<file path="src/rtl/vga_timing.sv">
// VGA raster timing generator: single-clock h/v counters with registered
// sync/blank decode, line/frame strobes and a clk-cycle delay line on sync/blank.
//
// Ports:
//   clk, reset (sync, active-high), pix_en (pixel advance enable)
//   hcount/vcount    current pixel column / line
//   hsync/vsync/blank_n   decoded for the hcount/vcount shown on the same cycle
//   line_start/frame_start  one-clk strobes when the position becomes (0,*)/(0,0)
//   hsync_d/vsync_d/blank_n_d   sync/blank delayed PIPE_DELAY clk cycles
module vga_timing #(
    parameter int H_ACTIVE   = 200,
    parameter int H_FP       = 10,
    parameter int H_SYNC     = 32,
    parameter int H_BP       = 22,
    parameter int V_ACTIVE   = 600,
    parameter int V_FP       = 1,
    parameter int V_SYNC     = 4,
    parameter int V_BP       = 23,
    parameter int SYNC_POL   = 1,
    parameter int PIPE_DELAY = 1
) (
    input  logic       clk,
    input  logic       reset,
    input  logic       pix_en,
    output logic [9:0] hcount,
    output logic [9:0] vcount,
    output logic       hsync,
    output logic       vsync,
    output logic       blank_n,
    output logic       line_start,
    output logic       frame_start,
    output logic       hsync_d,
    output logic       vsync_d,
    output logic       blank_n_d
);

    localparam int H_TOTAL = H_ACTIVE + H_FP + H_SYNC + H_BP;
    localparam int V_TOTAL = V_ACTIVE + V_FP + V_SYNC + V_BP;

    localparam logic [9:0] H_LAST = 10'(H_TOTAL - 1);
    localparam logic [9:0] V_LAST = 10'(V_TOTAL - 1);

    // 11-bit thresholds so an active width of 1024 still compares correctly
    localparam logic [10:0] H_ACT   = 11'(H_ACTIVE);
    localparam logic [10:0] H_S_LO  = 11'(H_ACTIVE + H_FP);
    localparam logic [10:0] H_S_HI  = 11'(H_ACTIVE + H_FP + H_SYNC - 1);
    localparam logic [10:0] V_ACT   = 11'(V_ACTIVE);
    localparam logic [10:0] V_S_LO  = 11'(V_ACTIVE + V_FP);
    localparam logic [10:0] V_S_HI  = 11'(V_ACTIVE + V_FP + V_SYNC - 1);

    localparam logic SYNC_ON  = (SYNC_POL != 0);
    localparam logic SYNC_OFF = !SYNC_ON;

    logic [9:0] hcount_q, hcount_d;
    logic [9:0] vcount_q, vcount_d;
    logic       hs_q, hs_d;
    logic       vs_q, vs_d;
    logic       bl_q, bl_d;
    logic       ls_q, ls_d;
    logic       fs_q, fs_d;
    logic       h_wrap, v_wrap;
    logic [10:0] h_ext, v_ext;

    always_comb begin
        h_wrap   = (hcount_q == H_LAST);
        v_wrap   = (vcount_q == V_LAST);
        hcount_d = hcount_q;
        vcount_d = vcount_q;
        ls_d     = 1'b0;
        fs_d     = 1'b0;
        if (pix_en) begin
            hcount_d = h_wrap ? 10'd0 : hcount_q + 10'd1;
            if (h_wrap) begin
                vcount_d = v_wrap ? 10'd0 : vcount_q + 10'd1;
            end
            ls_d = h_wrap;
            fs_d = h_wrap && v_wrap;
        end
        // Decode from the next position so the registered flags line up
        // with the counter values they describe.
        h_ext = {1'b0, hcount_d};
        v_ext = {1'b0, vcount_d};
        hs_d  = (h_ext >= H_S_LO && h_ext <= H_S_HI) ? SYNC_ON : SYNC_OFF;
        vs_d  = (v_ext >= V_S_LO && v_ext <= V_S_HI) ? SYNC_ON : SYNC_OFF;
        bl_d  = (h_ext < H_ACT) && (v_ext < V_ACT);
    end

    always_ff @(posedge clk) begin
        if (reset) begin
            hcount_q <= H_LAST;
            vcount_q <= V_LAST;
            hs_q     <= SYNC_OFF;
            vs_q     <= SYNC_OFF;
            bl_q     <= 1'b0;
            ls_q     <= 1'b0;
            fs_q     <= 1'b0;
        end else begin
            hcount_q <= hcount_d;
            vcount_q <= vcount_d;
            hs_q     <= hs_d;
            vs_q     <= vs_d;
            bl_q     <= bl_d;
            ls_q     <= ls_d;
            fs_q     <= fs_d;
        end
    end

    assign hcount      = hcount_q;
    assign vcount      = vcount_q;
    assign hsync       = hs_q;
    assign vsync       = vs_q;
    assign blank_n     = bl_q;
    assign line_start  = ls_q;
    assign frame_start = fs_q;

    // Delay line runs every clk (ROM latency is in clk cycles, not pixels).
    if (PIPE_DELAY == 0) begin : g_nopipe
        assign hsync_d   = hs_q;
        assign vsync_d   = vs_q;
        assign blank_n_d = bl_q;
    end else begin : g_pipe
        logic [PIPE_DELAY-1:0] hs_pipe_q, hs_pipe_d;
        logic [PIPE_DELAY-1:0] vs_pipe_q, vs_pipe_d;
        logic [PIPE_DELAY-1:0] bl_pipe_q, bl_pipe_d;

        always_comb begin
            hs_pipe_d[0] = hs_q;
            vs_pipe_d[0] = vs_q;
            bl_pipe_d[0] = bl_q;
            for (int i = 1; i < PIPE_DELAY; i++) begin
                hs_pipe_d[i] = hs_pipe_q[i-1];
                vs_pipe_d[i] = vs_pipe_q[i-1];
                bl_pipe_d[i] = bl_pipe_q[i-1];
            end
        end

        always_ff @(posedge clk) begin
            if (reset) begin
                hs_pipe_q <= {PIPE_DELAY{SYNC_OFF}};
                vs_pipe_q <= {PIPE_DELAY{SYNC_OFF}};
                bl_pipe_q <= '0;
            end else begin
                hs_pipe_q <= hs_pipe_d;
                vs_pipe_q <= vs_pipe_d;
                bl_pipe_q <= bl_pipe_d;
            end
        end

        assign hsync_d   = hs_pipe_q[PIPE_DELAY-1];
        assign vsync_d   = vs_pipe_q[PIPE_DELAY-1];
        assign blank_n_d = bl_pipe_q[PIPE_DELAY-1];
    end

endmodule
</file>
<file path="config.mk">
export PLATFORM = asap7
export DESIGN_NAME = vga_timing
export DESIGN_NICKNAME = d
export VERILOG_FILES = /design/src/rtl/vga_timing.sv
export SDC_FILE = /design/constraint.sdc
export NUM_CORES = 1
export LEC_CHECK = 0
export ABC_AREA = 1
export CORE_MARGIN = 1
export CORE_UTILIZATION = 60
export CORNER = TC
export CTS_BUF_LIST = BUFx4_ASAP7_75t_R BUFx8_ASAP7_75t_R
export CTS_CLUSTER_DIAMETER = 30
export DETAILED_ROUTE_END_ITERATION = 12
export DONT_BUFFER_PORTS = 1
export PLACE_DENSITY = 0.75
export REMOVE_ABC_BUFFERS = 1
export SLEW_MARGIN = 30
export SYNTH_ARGS = -nofsm -noshare
export SYNTH_HDL_FRONTEND = slang
export SYNTH_SLANG_ARGS = --single-unit
export TNS_END_PERCENT = 1
</file>
<file path="constraint.sdc">
# times in ps, capacitances in fF
create_clock -name clk -period 350 [get_ports clk]
set_clock_uncertainty 10 [all_clocks]
set_input_delay 17.5 -clock clk [delete_from_list [all_inputs] [get_ports clk]]
set_output_delay 17.5 -clock clk [all_outputs]
set_load 2 [all_outputs]
</file>
Word level (Yosys, flattened, before mapping):

Index checks and enable logic that the tools add are counted.
W data, S select, Z words.

* output and inout port bits: 28
* word-level logic and storage cells: 33
* register bits: 28

* reduce and logical (&&, ||, !) cells: 5
* bitwise gates (word level): 1
* add/sub/neg operators: 2
* order comparisons: 6
* multiplexer cells: 7
* eq/ne operators: 2

Operator list (number)
* $mux W10: 5
* $add A10 B1 Y10 const B: 2
* $eq A10 B10 Y1 const B: 1
* $eq A10 B9 Y1 const B: 1
* $ge A10 B10 Y1 const B: 1
* $ge A10 B8 Y1 const B: 1
* $le A10 B10 Y1 const B: 1
* $le A10 B8 Y1 const B: 1
* $lt A10 B10 Y1 const B: 1
* $lt A10 B8 Y1 const B: 1
* $logic_and A1 B1 Y1: 4
* $mux W1: 2
* $reduce_or A2 Y1: 1
* $not A1 Y1: 1

Depth between registers and ports, before layout:

Gate-level depths: netlist (run 1).

* depth in word-level cells: 7
* mapped depth: 13

Worst setup path after synthesis (run 1):

OpenSTA, ideal clock, no wires.

* path kind: flip-flop to flip-flop
* from: register hcount_q[4] (netlist: hcount[4])
* to: register bl_q (netlist: blank_n)
* cell stages (with the launch flop): 12
* data required time: 319.9 ps
* path slack: 42.6 ps
* period minus slack after synthesis: 307.4 ps
* data arrival time: 277.3 ps
* path through: DFFHQNx1 > NAND2x2 > NOR2x1 > NAND2x2 > NOR2x2 > NAND2x2 > NOR2x2 > AOI21x1 > OAI21x1 > AOI21x1 > NAND2x1 > NOR2x2

* word-level cells in the longest chain between the ends: 5
* elaborated cells between the ends (all ways): 9
* classes of those cells: add/sub (1); order compare (2); eq/ne (1); mux (4); reduce/logical (1)

Ends and longest elaborated chain
* start, declared: RTL line 54 `logic [9:0] hcount_q, hcount_d;`
* start signal, assigned: RTL line 98 `hcount_q <= hcount_d;`
* $add A10 B1 Y10 / $eq A10 B9 Y1 (equally long branches): RTL line 72, 65
* $mux W10 (on tied branches): RTL line 72, 73
* $mux W10: RTL line 71 `if (pix_en) begin`
* $lt A10 B8 Y1 / $lt A10 B10 Y1 (equally long branches): RTL line 85 `bl_d = (h_ext < H_ACT) && (v_ext < V_ACT);`
* $logic_and A1 B1 Y1 *: RTL line 85
* end signal, assigned: RTL line 102 `bl_q <= bl_d;`
* end, declared: RTL line 58 `logic bl_q, bl_d;`

Mark *: on every way between the ends. The rest lies on a longest branch, timed or not.
A chain may end at the register's enable or synchronous reset.

Worst setup path in the final report (run 1):

* from: register hcount_q[8] (netlist: hcount[8])
* to: register bl_q (netlist: blank_n)

Same word-level chain as after synthesis.

==> results.py, run 1 <==
metrics = {
    "route": {
        "routed_via_density": 5.887,
        "route.m3.wl_microns": 248,
        "drt-wirelength-per-cell_microns": 1.649,
        "dr.pass1.iters": 3,
        "wl_m4_microns": 37,
        "wl_microns": 465,
        "wl_m2_microns": 158,
        "drc": 0,
        "ant_nets": 0,
        "vias": 1660,
        "drt-initial-drc-count": 26,
    },
    "worst_setup_path": {
        "path_cells": "INVx5 > NAND2x2 > INVx3 > NAND2x2 > NOR2x2 > NAND2x2 > NOR2x2 > AOI21x1 > OAI21x1 > AOI21x1 > NAND2x1 > NOR2x2",
        "crit_slowest_cell": "DFFHQNx1",
        "r2r_cells": 12,
        "cp.arrival_ps": 363,
        "cp-start-kind": "register",
        "reg2reg_to": "blank_n$_SDFF_PP0_",
        "cpPeakStageDelay_ps": 78,
        "critPathCaptureType": "register",
        "critical_path_class": "register to register",
        "reg2reg_slack_ps": 24,
        "path_max_fanout": 5,
        "r2r-start": "hcount[8]$_SDFF_PP1_",
        "worst_ep_required_time_ps": 387,
    },
    "synthesis": {
        "synth_top_cell_area_share_pct": 29.12,
        "synthFlopType": "DFFHQNx1",
        "synthTopCellsByCount": "INVx1, NOR2x1, DFFHQNx1",
        "synth_seq_cells": 28,
        "ys_seq_area_share_pct": 29.12,
        "avgSynthCellArea_sq_um": 0.1252,
        "yosysWarnings": 1,
        "ys_types": 28,
        "synthCells": 224,
        "ys_top_cells_by_area": "DFFHQNx1, NOR2x1, NAND2x1",
        "synth_top_area_cell": "DFFHQNx1",
        "synth_area_sq_um": 28.04,
        "synthArstFlopShare_pct": 0,
    },
    "sta": {
        "worst_slack_ps": 24.36,
        "rsz0062_at_grt": "no",
        "slew_headroom_pct": 59.16,
        "fmax_mhz": 3071,
        "setup_tns_ps": 0,
        "hold_ws_ps": 4.416,
        "tightest_slew_ps": 130.7,
        "setup_viol": 0,
        "drv_slew": 0,
        "hold_viol_final": 0,
        "min_period_ps": 325.6,
        "finalCritPeriodShare_pct": 93.04,
    },
    "pwr": {
        "powerDensity_mw_per_mm2": 9646,
        "finalPower_mw": 0.2892,
        "power_switching_mw": 0.1215,
        "p_int_mw": 0.1677,
        "ir_drop_mv": 2.287,
        "p_seq_share_pct": 40.4,
        "clkPwrFrac_pct": 16.1,
        "leakagePower_nw": 25.50,
        "p_sw_share_pct": 42.01,
        "pwr-share-comb_pct": 43.5,
    },
    "placed_design": {
        "dp_hpwl_microns": 396.5,
        "portBuffers": 0,
        "post-place-ws_ps": 22.99,
        "gp_congestion": 0.5321,
    },
    "worst_hold_path": {
        "hold_start": "reset",
        "hold_class": "primary input to register",
        "min_to": "hcount[5]$_SDFF_PP0_",
        "holdPathStages": 3,
    },
    "cts": {
        "cts_setup_buffers": 0,
        "clk_latency_ps": 56,
        "clk_path_buf_depth": 2,
        "clk_pin_slew_ps": 31,
        "cts_tree": "built",
        "cts_root_buffer": "BUFx4",
        "clock_sinks": 28,
        "htree_levels": 1,
        "cts_made_buffers": 3,
    },
    "floorplan": {
        "core_area_sq_um": 45.93,
        "die_w_microns": 8.835,
        "die_h_microns": 8.835,
        "die-area_sq_um": 78.06,
        "row_count": 25,
        "ios": 31,
        "initial_core_util_pct": 61.05,
    },
    "global_route": {
        "grt_max_degree": 17,
        "grt_pass1_vias": 1737,
        "gr-total-overflow": 0,
        "grt_usage_pct": 7.963,
        "grt_first_pass_wirelength_microns": 787,
    },
    "finish": {
        "drive_above_1_share_pct": 29.31,
        "nets": 236,
        "fin_util_pct": 65.27,
        "area_growth_pct": 6.918,
        "antenna_cells": 0,
    },
    "outcome": {
        "status": "finished clean",
    },
    "flow_run": {
        "max_cap_violations": 0,
    },
}
power groups by stage:
stage	sequential, mW	clock (mW)	combinational (mW)
2_1_floorplan	0.121	0	0.111
3_3_place_gp	0.121	0	0.122
3_5_place_dp	0.121	0	0.123
4_1_cts	0.117	0.0467	0.126
5_1_grt	0.117	0.0492	0.131
6_report	0.117	0.0465	0.126
through the flow:
stage | instances | cell area [sq um]
2_1_floorplan | 220 | 27.51
3_3_place_gp | 273 | 29.23
3_5_place_dp | 273 | 29.23
4_1_cts | 282 | 29.98
5_1_grt | 282 | 29.98
6_report | 282 | 29.98
routing by layer:
metal | GRT usage (%) | up-vias | part of all wire (%)
M7 | 0 | - | 0
M6 | 0 | 0 | 0
M5 | 2.734 | 0 | 4.3
M4 | 2.396 | 21 | 8.0
M3 | 18.10 | 92 | 53
M2 | 14.98 | 858 | 34
M1 | - | 689 | -
how the worst max path moves through the flow:
| stage | start | slack, ps | end |
|---|---|---|---|
| final | hcount[8]$_SDFF_PP1_ | 24 | blank_n$_SDFF_PP0_ |
| after global routing | hcount[8]$_SDFF_PP1_ | 12 | blank_n$_SDFF_PP0_ |
| after CTS | hcount[8]$_SDFF_PP1_ | 25 | blank_n$_SDFF_PP0_ |
| after detailed placement | hcount[8]$_SDFF_PP1_ | 23 | blank_n$_SDFF_PP0_ |
| after global placement | hcount[8]$_SDFF_PP1_ | 28 | blank_n$_SDFF_PP0_ |
| after floorplan | hcount[3]$_SDFF_PP0_ | 34 | hsync$_SDFF_PP0_ |
kinds of logic (layout without fill, tap and decap cells):
group,count (synthesis),after routing,synth area share [%]
simple gates,111,111,44.46
compound gates,26,26,10.56
flops,28,28,29.12
xor+xnor,11,11,6.344
buf+inv,48,56,9.516
sequential cells by signal (all words and copies together), names as in the netlist:
signal / count
line_start: 1
vsync: 1
blank_n: 1
vcount: 10
blank_n_d: 1
vsync_d: 1
frame_start: 1
hcount: 10
hsync_d: 1
hsync: 1
worst max-delay path, delay by kind of cell (launching register included):
family | cells | cell delay [ps]
simple gates | 7 | 132
buf+inv | 2 | 29
flops | 1 | 78
compound gates | 3 | 64
area by class of cell:
class / count / area (sq um)
timing repair buffer: 8 / 0.6269
tap: 50 / 1.458
fill: 263 / 15.95
inverter: 44 / 2.143
multi-input combinational: 148 / 17.20
clock inverter: 1 / 0.07290
clock buffer: 3 / 0.3062
sequential: 28 / 8.165
cell usage in the layout, fill, tap and decap left out, drive strengths merged, types with 3 or more instances in the layout:
cell type / n
OR2: 3
DFFHQN: 28
BUF: 11
NAND2: 31
NOR3: 7
NAND3: 11
OAI21: 12
AND3: 4
XOR2: 10
INV: 45
AND4: 3
AND2: 10
NOR2: 42
AOI21: 9
AO21: 3
what timing repair did:
| action | CTS | global route |
|---|---|---|
| hold buffers | 5 | 0 |
| resized for setup | 0 | 0 |
| endpoints found under the hold margin | 22 | 0 |
Note: power is estimated with default switching activity, not from simulation.
==> inputs of run 2 (changes only) <==
Settings changed: RECOVER_POWER set to 100, REMOVE_ABC_BUFFERS 1 to unset.
==> results.py, run 2 (synthesized netlist as in run 1, its figures left out) <==
metrics = {
    "finish": {
        "nets": 236,
        "area_growth_pct": 6.190,
        "drive_above_1_share_pct": 25.86,
        "final_common_cell": "INVx1",
        "layout_common_cells": "INVx1, NOR2x1, DFFHQNx1",
        "antenna_cells": 0,
        "layout.cells.non_filler": 282,
    },
    "cts": {
        "clk_latency_ps": 56,
        "clk_pin_slew_ps": 32,
        "htree_levels": 1,
        "cts_root_buffer": "BUFx4",
        "clock_sinks": 28,
        "clk_path_buf_depth": 2,
        "cts_made_buffers": 3,
        "cts_tree": "built",
    },
    "floorplan": {
        "ios": 31,
        "initial_core_util_pct": 61.05,
        "die-area_sq_um": 78.06,
        "die_h_microns": 8.835,
        "die_w_microns": 8.835,
        "core_area_sq_um": 45.93,
        "row_count": 25,
    },
    "route": {
        "routed_via_density": 5.862,
        "drt-wirelength-per-cell_microns": 1.599,
        "ant_nets": 0,
        "drc": 0,
        "wl_m2_microns": 147,
        "dr.pass1.iters": 4,
        "drt-initial-drc-count": 33,
        "vias": 1653,
        "wl_microns": 451,
        "wl_m4_microns": 46,
        "route.m3.wl_microns": 243,
    },
    "worst_setup_path": {
        "cp.arrival_ps": 377,
        "cp.buffers_inverters": 2,
        "path_max_fanout": 5,
        "crit_slowest_cell": "DFFHQNx1",
        "path_cells": "INVx1 > NAND3x1 > NOR2x2 > NAND3x1 > XOR2x1 > INVx1 > NAND2x2 > NOR2x1 > NAND2x2 > NOR2x2",
        "worst_ep_required_time_ps": 394,
        "cpLargestDelayFamily": "simple AND/OR/NAND/NOR gates",
        "critPathCaptureType": "register",
        "critical_path_class": "register to register",
        "cpPeakStageDelay_ps": 75,
        "cp-start-kind": "register",
    },
    "flow_run": {
        "max_cap_violations": 0,
    },
    "sta": {
        "min_period_ps": 332.5,
        "fmax_mhz": 3007,
        "hold_viol_final": 0,
        "tightest_slew_ps": 133.7,
        "drv_slew": 0,
        "setup_tns_ps": 0,
        "setup_viol": 0,
        "rsz0062_at_grt": "no",
        "slew_headroom_pct": 58.21,
        "worst_slack_ps": 17.48,
        "hold_ws_ps": 1.248,
        "finalCritPeriodShare_pct": 95.01,
    },
    "placed_design": {
        "gp_congestion": 0.5304,
        "placed_cells": 273,
        "portBuffers": 0,
        "dp_hpwl_microns": 383,
        "post-place-ws_ps": 23.98,
    },
    "global_route": {
        "grt_pass1_vias": 1624,
        "grt_usage_pct": 7.542,
        "gr-total-overflow": 0,
        "grt_max_degree": 17,
        "grt_first_pass_wirelength_microns": 746,
    },
    "worst_hold_path": {
        "hold_class": "primary input to register",
    },
    "pwr": {
        "ir_drop_mv": 2.721,
        "leakagePower_nw": 24.95,
        "powerDensity_mw_per_mm2": 9623,
        "finalPower_mw": 0.2865,
    },
    "synthesis": {
        "synth_nets": 227,
    },
    "outcome": {
        "status": "finished clean",
    },
}
run 2: layout make-up:
class                           instances  area [sq um]
Multi-Input combinational cell        148         17.15
Clock buffer                            3        0.3062
Timing Repair Buffer                    8        0.5832
Clock inverter                          1       0.07290
Sequential cell                        28         8.165
Tap cell                               50         1.458
Fill cell                             282         16.15
Inverter                               44         2.041
run 2: where the power goes:
part	leakage, nW	switching [mW]	internal [mW]	total [mW]
sequential	6.14	0.00789	0.108	0.116
combinational	18.4	0.0819	0.0422	0.124
clock	0.435	0.0298	0.0169	0.0468
total	25.0	0.120	0.167	0.286
run 2: repair_timing:
item                                   CTS  global route
hold buffers                             5             0
endpoints found under the hold margin   22             0
resized for setup                        0             0
setup buffers                            0             0
run 2: tightest hold or removal path, stage by stage:
cell and delay, ps:
BUFx2 13, BUFx2 37, NOR2x1 16
run 2: worst paths after layout:
path	start	end	slack [ps]	depth (start not counted)
max	hcount[2]$_SDFF_PP1_	vsync$_SDFF_PP0_	17	10
min	reset	blank_n_d$_SDFF_PP0_	1	3
max reg2reg	hcount[2]$_SDFF_PP1_	vsync$_SDFF_PP0_	17	10
min reg2reg	blank_n$_SDFF_PP0_	blank_n_d$_SDFF_PP0_	43	1
run 2: routing by layer:
layer  part of all wire (%)  global-route usage [%]  vias up
M1                        -                       -      690
M2                       33                   14.52      875
M3                       54                   17.12       73
M4                       10                   2.982       15
M5                      3.1                   1.507        0
M6                        0                       0        0
M7                        0                       0        -
run 2: stage by stage:
stage | area [sq um] | util (%)
after floorplan | 28.04 | -
after global placement | 29.23 | 63.65
after detailed placement | 29.23 | 63.65
after CTS | 29.98 | 65.27
after global routing | 29.77 | 64.83
final | 29.77 | 64.83
==> inputs of run 3 (changes only) <==
Settings changed: RECOVER_POWER 100 to 25.
==> results.py, run 3 (synthesized netlist as in run 1, its figures left out) <==
metrics = {
    "route": {
        "ant_nets": 0,
        "drc": 0,
        "drt-wirelength-per-cell_microns": 1.603,
        "dr.pass1.iters": 4,
        "drt-initial-drc-count": 40,
        "routed_via_density": 5.883,
        "wl_microns": 452,
        "vias": 1659,
    },
    "placed_design": {
        "gp_congestion": 0.5304,
        "dp_hpwl_microns": 383,
        "portBuffers": 0,
    },
    "sta": {
        "setup_tns_ps": 0,
        "fmax_mhz": 3058,
        "finalCritPeriodShare_pct": 93.44,
        "setup_viol": 0,
        "tightest_slew_ps": 133.7,
        "slew_headroom_pct": 58.23,
        "min_period_ps": 327.1,
        "rsz0062_at_grt": "no",
        "hold_viol_final": 0,
        "drv_slew": 0,
    },
    "floorplan": {
        "die_h_microns": 8.835,
        "initial_core_util_pct": 61.05,
        "die_w_microns": 8.835,
        "ios": 31,
        "core_area_sq_um": 45.93,
        "row_count": 25,
        "die-area_sq_um": 78.06,
    },
    "cts": {
        "cts_resized": 0,
        "clk_path_buf_depth": 2,
        "cts_made_buffers": 3,
        "clock_sinks": 28,
        "clk_pin_slew_ps": 32,
        "htree_levels": 1,
        "clk_latency_ps": 56,
        "cts_root_buffer": "BUFx4",
        "cts_tree": "built",
    },
    "worst_setup_path": {
        "cp.arrival_ps": 364,
        "cp-start-kind": "register",
        "critical_path_class": "register to register",
        "worst_ep_required_time_ps": 387,
        "critPathCaptureType": "register",
        "r2r_cells": 12,
        "path_max_fanout": 5,
    },
    "finish": {
        "nets": 236,
        "area_growth_pct": 6.813,
        "layout_common_cells": "INVx1, NOR2x1, DFFHQNx1",
        "final_common_cell": "INVx1",
        "drive_above_1_share_pct": 28.45,
        "antenna_cells": 0,
    },
    "outcome": {
        "status": "finished clean",
    },
    "global_route": {
        "grt_first_pass_wirelength_microns": 746,
        "gr-total-overflow": 0,
        "grt_max_degree": 17,
        "grt_usage_pct": 7.542,
        "grt_pass1_vias": 1624,
    },
    "pwr": {
        "powerDensity_mw_per_mm2": 9624,
        "ir_drop_mv": 2.740,
        "leakagePower_nw": 25.41,
        "finalPower_mw": 0.2882,
    },
    "worst_hold_path": {
        "holdPathStages": 3,
        "hold_class": "primary input to register",
    },
    "flow_run": {
        "max_cap_violations": 0,
    },
    "synthesis": {
        "synth_nets": 227,
    },
}
==> run 3: cell count changes in the layout (fill, tap and decap cells not counted) <==
| cell | before | now |
|---|---|---|
| BUFx2 | 8 | 5 |
| BUFx3 | 0 | 3 |
| INVx1 | 40 | 35 |
| INVx2 | 2 | 7 |
| NOR2x1 | 34 | 33 |
| NOR2x2 | 8 | 9 |
==> run 3: metal layers <==
metal  routed length, microns  GRT usage, %  share of wire (%)
M6                          0             0                  0
M4                         47         2.982                 10
M2                        147         14.52                 33
M3                        243         17.12                 54
M5                         14         1.507                3.1
M7                          0             0                  0
==> run 3: area by class of cell <==
cell class                 count  area (sq um)
multi-input combinational    148         17.20
fill                         274         15.98
sequential                    28         8.165
inverter                      44         2.114
clock buffer                   3        0.3062
clock inverter                 1       0.07290
timing repair buffer           8        0.6269
tap                           50         1.458
==> run 3: worst max-delay path, cell delays in order (launching register included) <==
cell	delay [ps]
DFFHQNx1	79
INVx5	19
NAND2x2	18
INVx3	11
NAND2x2	23
NOR2x2	27
NAND2x2	19
NOR2x2	16
AOI21x1	23
OAI21x1	24
NOR2x1	22
NAND2x2	13
NOR2x2	9
==> run 3: what timing repair did <==
| action | CTS | global route |
|---|---|---|
| setup buffers | 0 | 0 |
| hold buffers | 5 | 0 |
| endpoints found under the hold margin | 22 | 0 |
==> run 3: power by group <==
| part | switching (mW) | internal, mW |
|---|---|---|
| logic | 0.0821 | 0.0429 |
| clock network | 0.0300 | 0.0169 |
| registers | 0.00856 | 0.108 |
==> run 3: per-stage QoR <==
stage                     hold slack (ps)  util, %  cell area [sq um]  setup WS (ps)  std cells
after global routing                2.878    65.21              29.95          11.01        282
after CTS                           1.041    65.27              29.98          24.90        282
after detailed placement            5.099    63.65              29.23          23.98        273
after floorplan                     6.354        -              28.04          42.56        224
after global placement              4.861    63.65              29.23          27.79        273
final                               1.052    65.21              29.95          22.94        282
==> run 3: final timing paths <==
check	startpoint	to	slack, ps
min	reset	blank_n_d$_SDFF_PP0_	1
max reg2reg	hcount[8]$_SDFF_PP1_	vsync$_SDFF_PP0_	23
min reg2reg	blank_n$_SDFF_PP0_	blank_n_d$_SDFF_PP0_	43
max	hcount[8]$_SDFF_PP1_	vsync$_SDFF_PP0_	23
